[src/rtl/inst_fetcher_if.sv]
// Instruction-memory port of the fetch unit: request (valid/ready/addr)
// and in-order response (valid/data). master = fetcher, slave = memory.
interface inst_fetcher_if;
  logic        imem_req_valid;
  logic        imem_req_ready;
  logic [31:0] imem_req_addr;
  logic        imem_resp_valid;
  logic [31:0] imem_resp_data;

  modport master (
    output imem_req_valid,
    output imem_req_addr,
    input  imem_req_ready,
    input  imem_resp_valid,
    input  imem_resp_data
  );

  modport slave (
    input  imem_req_valid,
    input  imem_req_addr,
    output imem_req_ready,
    output imem_resp_valid,
    output imem_resp_data
  );
endinterface

[src/rtl/inst_fetcher.sv]
// Fetch front end: PC, credit-limited imem requests, response FIFO to decoder.
// Ports: clk, rst, imem (master), inst_valid/ready/inst/inst_pc, redirect/_pc.
module inst_fetcher #(
  parameter logic [31:0] RESET_PC = 32'h0000_0000,
  parameter int          DEPTH    = 2
) (
  input  logic           clk,
  input  logic           rst,
  inst_fetcher_if.master imem,
  output logic           inst_valid,
  input  logic           inst_ready,
  output logic [31:0]    inst,
  output logic [31:0]    inst_pc,
  input  logic           redirect,
  input  logic [31:0]    redirect_pc
);
  localparam int AW = $clog2(DEPTH);
  localparam int CW = AW + 1;

  typedef logic [CW-1:0] cnt_t;
  typedef logic [AW-1:0] ptr_t;

  localparam cnt_t DEPTH_C = cnt_t'(DEPTH);

  logic [31:0] pc;
  cnt_t        inflight;
  cnt_t        discard;
  cnt_t        fifo_cnt;
  ptr_t        tag_wr;
  ptr_t        tag_rd;
  ptr_t        fifo_wr;
  ptr_t        fifo_rd;

  logic [31:0] tag_q     [DEPTH];
  logic [31:0] fifo_data [DEPTH];
  logic [31:0] fifo_pc   [DEPTH];

  logic [CW:0] credit_used;
  logic        req_fire;
  logic        resp_fire;
  logic        resp_drop;
  logic        push;
  logic        pop;

  // FIFO occupancy counts toward credits even if it pops this cycle.
  assign credit_used = {1'b0, inflight} + {1'b0, fifo_cnt};

  assign imem.imem_req_valid = !rst && !redirect &&
                               (credit_used < {1'b0, DEPTH_C});
  assign imem.imem_req_addr  = pc & ~32'd3;

  assign req_fire  = imem.imem_req_valid && imem.imem_req_ready;
  assign resp_fire = imem.imem_resp_valid;
  // A response landing with a redirect belongs to the old stream.
  assign resp_drop = resp_fire && (redirect || discard != '0);
  assign push      = resp_fire && !resp_drop;
  assign pop       = inst_valid && inst_ready;

  assign inst_valid = (fifo_cnt != '0);
  assign inst       = inst_valid ? fifo_data[fifo_rd] : 32'd0;
  assign inst_pc    = inst_valid ? fifo_pc[fifo_rd]   : 32'd0;

  always_ff @(posedge clk) begin
    if (req_fire) begin
      tag_q[tag_wr] <= imem.imem_req_addr;
    end
    if (push) begin
      fifo_data[fifo_wr] <= imem.imem_resp_data;
      fifo_pc[fifo_wr]   <= tag_q[tag_rd];
    end
  end

  always_ff @(posedge clk or posedge rst) begin
    if (rst) begin
      pc       <= RESET_PC;
      inflight <= '0;
      discard  <= '0;
      fifo_cnt <= '0;
      tag_wr   <= '0;
      tag_rd   <= '0;
      fifo_wr  <= '0;
      fifo_rd  <= '0;
    end else begin
      if (req_fire) begin
        tag_wr <= tag_wr + ptr_t'(1);
      end
      if (resp_fire) begin
        tag_rd <= tag_rd + ptr_t'(1);
      end
      if (redirect) begin
        pc       <= redirect_pc & ~32'd3;
        inflight <= inflight - cnt_t'(resp_fire);
        discard  <= inflight - cnt_t'(resp_fire);
        fifo_cnt <= '0;
        fifo_rd  <= fifo_wr;
      end else begin
        if (req_fire) begin
          pc <= pc + 32'd4;
        end
        inflight <= inflight + cnt_t'(req_fire)
                             - cnt_t'(resp_fire);
        if (resp_drop) begin
          discard <= discard - cnt_t'(1);
        end
        if (push) begin
          fifo_wr <= fifo_wr + ptr_t'(1);
        end
        if (pop) begin
          fifo_rd <= fifo_rd + ptr_t'(1);
        end
        fifo_cnt <= fifo_cnt + cnt_t'(push) - cnt_t'(pop);
      end
    end
  end

  // Memory must never answer a request that was not issued.
  a_resp_has_req: assert property (
    @(posedge clk) disable iff (rst)
    imem.imem_resp_valid |-> (inflight != '0)
  );
endmodule

[src/flat_wrapper.sv]
// flat-port wrapper written by rule: the top's interface ports become plain ports
module inst_fetcher_flat 
#(
  parameter logic [31:0] RESET_PC = 32'h0000_0000,
  parameter int          DEPTH    = 2
)
  (clk, rst, inst_valid, inst_ready, inst, inst_pc, redirect, redirect_pc, imem_imem_req_valid, imem_imem_req_addr, imem_imem_req_ready, imem_imem_resp_valid, imem_imem_resp_data);
  inst_fetcher_if imem_i ();
  input  logic clk;
  input  logic rst;
  output logic inst_valid;
  input  logic inst_ready;
  output logic [31:0] inst;
  output logic [31:0] inst_pc;
  input  logic redirect;
  input  logic [31:0] redirect_pc;
  output wire logic [$bits(imem_i.imem_req_valid)-1:0] imem_imem_req_valid;
  output wire logic [$bits(imem_i.imem_req_addr)-1:0] imem_imem_req_addr;
  input wire logic [$bits(imem_i.imem_req_ready)-1:0] imem_imem_req_ready;
  input wire logic [$bits(imem_i.imem_resp_valid)-1:0] imem_imem_resp_valid;
  input wire logic [$bits(imem_i.imem_resp_data)-1:0] imem_imem_resp_data;
  assign imem_imem_req_valid = imem_i.imem_req_valid;
  assign imem_imem_req_addr = imem_i.imem_req_addr;
  assign imem_i.imem_req_ready = imem_imem_req_ready;
  assign imem_i.imem_resp_valid = imem_imem_resp_valid;
  assign imem_i.imem_resp_data = imem_imem_resp_data;
  inst_fetcher #(.RESET_PC(RESET_PC), .DEPTH(DEPTH)) u_core (.clk(clk), .rst(rst), .imem(imem_i), .inst_valid(inst_valid), .inst_ready(inst_ready), .inst(inst), .inst_pc(inst_pc), .redirect(redirect), .redirect_pc(redirect_pc));
endmodule
[config.mk]
export PLATFORM = asap7
export DESIGN_NAME = inst_fetcher_flat
export DESIGN_NICKNAME = d
export VERILOG_FILES = /design/src/rtl/inst_fetcher_if.sv /design/src/rtl/inst_fetcher.sv /design/src/flat_wrapper.sv
export SDC_FILE = /design/constraint.sdc
export NUM_CORES = 1
export LEC_CHECK = 0
export BUFFER_PORTS_ARGS = -buffer_cell BUFx2_ASAP7_75t_R
export CAP_MARGIN = 30
export CORE_MARGIN = 2
export CORE_UTILIZATION = 63
export CORNER = BC
export CTS_CLUSTER_DIAMETER = 15
export DETAILED_ROUTE_END_ITERATION = 16
export PLACE_DENSITY = 0.88
export RECOVER_POWER = 25
export SYNTH_ARGS = -nofsm -noshare
export SYNTH_HDL_FRONTEND = slang
export SYNTH_SLANG_ARGS = --single-unit
[constraint.sdc]
# times in ps, capacitances in fF
create_clock -name clk -period 715 [get_ports clk]
set_input_delay 35.75 -clock clk [delete_from_list [all_inputs] [get_ports clk]]
set_output_delay 35.75 -clock clk [all_outputs]
set_load 5 [all_outputs]
==> results.sh <==
export IMPL_status="completed"
export IMPL_multi_input_area_sq_um=71.0
export IMPL_num_antenna_cells=0
export IMPL_p_sw_share_pct=33.5
export IMPL_cts_reportedPaths_clkPinSlew_ps=12
export IMPL_seq_area_sq_um=68.8
export IMPL_postCtsHoldBufs=151
export IMPL_fin_setup_tns_ps=0
export IMPL_drv_slew=0
export IMPL_finalSetupViolations=0
export IMPL_drive_gt1_share_pct=37.8
export IMPL_layout_nets=1579
export IMPL_cts_setup_buffers=0
export IMPL_hold_path_class="input pin to flip-flop"
export IMPL_p_int_mw=1.53
export IMPL_vias=11699
export IMPL_start_util_pct=63.9
export IMPL_synth_warnings=1
export IMPL_drt_iter0_drc=374
export IMPL_hold_viol=0
export IMPL_clock_sinks=224
export IMPL_synth_compound_area_share_pct=23.7
export IMPL_crit_chain="INVx1, OR4x1, NOR2x2, BUFx2, BUFx2, NOR2x1, AO21x1, BUFx2"
export IMPL_crit_fanout=85
export IMPL_netlist_instances=1193
export IMPL_grt_pass1_vias=10277
export IMPL_endpoint_kind="flip-flop"
export IMPL_fill_cells=1070
export IMPL_clkLatencyLatePin_ps=73
export IMPL_yosys_register_bits=224
export IMPL_cpPeakStageDelay_ps=129
export IMPL_max_freq_ghz=2.50
export IMPL_cts_root_buf="BUFx4"
export IMPL_cp_required_ps=781
export IMPL_drt_total_wl_um=3310
export IMPL_gp_congestion=0.559
export IMPL_p_switching_mw=0.772
export IMPL_synth_area_per_cell_sq_um=0.128
export IMPL_rsz0062_at_grt="false"
export IMPL_synth_area_sq_um=152
export IMPL_fp_dieArea_sq_um=382
export IMPL_critical_path_top_delay_family="buffers and inverters"
export IMPL_ant_nets=0
export IMPL_synthSimpleGateAreaFrac_pct=21.7
export IMPL_final_util_pct=76.2
export IMPL_htree_levels=1
export IMPL_synth_xor_area_share_pct=1.05
export IMPL_crit_top_cell="BUFx2"
export IMPL_crit_buf_inv=4
export IMPL_power_leakage_nw=104
export IMPL_layout_commonest_cell="BUFx2"
export IMPL_yosysUniqueCellTypes=27
export IMPL_boundaryPins=168
export IMPL_die_w_um=19.6
export IMPL_cts_made_buffers=25
export IMPL_die_y_um=19.6
export IMPL_synth_yosys_seq_area_share_pct=45.2
export IMPL_dpl_hpwl_um=2000
export IMPL_grt_pass1_wl_um=5140
export IMPL_synth_comb_area_leader="compound AO/OA/AOI/OAI gates"
export IMPL_placeableCoreArea_sq_um=239
export IMPL_clkPwrFrac_pct=15.8
export IMPL_crit_type="flip-flop to flip-flop"
export IMPL_grt_overflow=0
export IMPL_tightest_slew_ps=288
export IMPL_fin_crit_ps=400
export IMPL_drv_cap=0
export IMPL_grt_total_usage_pct=9.75
export IMPL_powerDensity_nw_per_um2=12700
export IMPL_drt_wirelength_per_cell_um=2.02
export IMPL_slowest_stage="BUFx2"
export IMPL_syn2layout_area_growth_pct=19.3
export IMPL_ir_drop_mv=5.15
export IMPL_arrival_ps=466
export IMPL_final_cell_mix="BUFx2 (343), DFFHQNx1 (184), AO21x1 (162)"
export IMPL_clock_path_buffers=3
export IMPL_viasPerCell=7.13
export IMPL_grt_max_degree=126
export IMPL_comb_power_share_pct=38.6
export IMPL_maxSlewHeadroom_pct=10.1
export IMPL_drc_errors=0
export IMPL_period_share_pct=56.0
export IMPL_cts_resized=0
export IMPL_fin_skew_ps=5.67
export IMPL_cts_tree="done"
export IMPL_seqPwrFrac_pct=45.5
export IMPL_io_buffers=161
export IMPL_drtPass1Iterations=4
export IMPL_synth_fa_ha_area_share_pct=0
export IMPL_rows=57
export IMPL_hold_worst_slack_ps=3.07
export IMPL_startpoint_type="flip-flop"
sequential cells by signal (all words and copies together), names as in the netlist, 2 cells and up:
name / cells
u_core.tag_q: 60
u_core.fifo_pc: 60
u_core.fifo_data: 64
u_core.fifo_cnt: 2
u_core.pc: 30
u_core.discard: 2
u_core.inflight: 2
per-layer routing:
layer / track usage (%) / vias to the layer above / share of wire, % / wire length, um
M1: - / 4557 / - / -
M2: 22.9 / 6117 / 36 / 1180
M3: 19.4 / 902 / 48 / 1580
M4: 3.49 / 121 / 14 / 475
M5: 1.66 / 2 / 2.5 / 83
M6: 0 / 0 / 0 / 0
M7: 0 / - / 0 / 0
synth_stat cells:
| cell | n | area share [%] |
|---|---|---|
| NAND2x1 | 132 | 7.6 |
| OA211x2 | 71 | 5.4 |
| BUFx3 | 1 | 0.057 |
| OR2x2 | 7 | 0.40 |
| AND4x1 | 14 | 0.94 |
| XNOR2x2 | 10 | 1.1 |
| NOR2x1 | 139 | 8.0 |
| OR4x1 | 10 | 0.67 |
| AO221x1 | 8 | 0.77 |
| OA21x2 | 98 | 6.6 |
| TIELOx1 | 1 | 0.029 |
| AND2x2 | 8 | 0.46 |
| OR5x1 | 4 | 0.31 |
| INVx1 | 136 | 3.9 |
| AO32x1 | 13 | 1.0 |
| AND5x1 | 3 | 0.23 |
| AND3x1 | 3 | 0.17 |
| OAI21x1 | 2 | 0.15 |
| NOR3x1 | 1 | 0.11 |
| BUFx6f | 1 | 0.096 |
| AO21x1 | 162 | 9.3 |
| BUFx2 | 88 | 4.2 |
| DFFHQNx1 | 184 | 35 |
| TIEHIx1 | 1 | 0.029 |
| DFFASRHQNx1 | 40 | 10 |
| AO22x1 | 6 | 0.52 |
| OR3x1 | 50 | 2.9 |
power by group through the flow:
stage | Sequential, mW | Clock, mW | Combinational [mW]
floorplan | 1.02 | 0 | 0.771
global route | 1.06 | 0.381 | 0.929
global placement | 1.06 | 0 | 0.820
CTS | 1.05 | 0.366 | 0.875
finish | 1.05 | 0.364 | 0.891
detailed placement | 1.06 | 0 | 0.832
worst paths after layout:
kind / from / to / slack (ps) / cells after the start
worst max-delay path: u_core.discard[0] / u_core.fifo_data[1][31] / 315 / 8
worst min-delay path: imem_imem_resp_data[3] / u_core.fifo_data[1][3] / 3 / 4
worst max register to register: u_core.discard[0] / u_core.fifo_data[1][31] / 315 / 8
worst min register to register: u_core.tag_q[0][10] / u_core.tag_q[0][10] / 46 / 2
max in group asynchronous: rst / u_core.pc[5] / 659 / 4
min in group asynchronous: rst / u_core.discard[1] / 20 / 4
worst reg2reg max path: stages, from the launching register on:
cell and delay [ps]:
DFFASRHQNx1 43, INVx1 14, OR4x1 44, NOR2x2 11
BUFx2 60, BUFx2 136, NOR2x1 51, AO21x1 21
BUFx2 15
cell type report:
cell class	count	share of cell area (%)
Sequential cell	224	37.9
Clock buffer	40	3.14
Tie cell	44	1.06
Multi-Input combinational cell	741	39.1
Clock inverter	5	0.168
Tap cell	114	1.83
Timing Repair Buffer	337	13.6
Inverter	136	3.27
cell families after synthesis:
family,after synthesis
buf+inv,226
compound gates,360
xor+xnor,10
other cells,2
flops,224
simple gates,371
metrics by stage:
step           instance area [sq um]  setup WS (ps)  std cells  power (mW)
2_1_floorplan                    154            445       1235        1.79
3_3_place_gp                     164            327       1428        1.88
3_5_place_dp                     164            326       1428        1.89
4_1_cts                          181            393       1624        2.29
5_1_grt                          182            306       1641        2.37
6_report                         182            315       1641        2.31
Note: power is estimated with default switching activity, not from simulation.
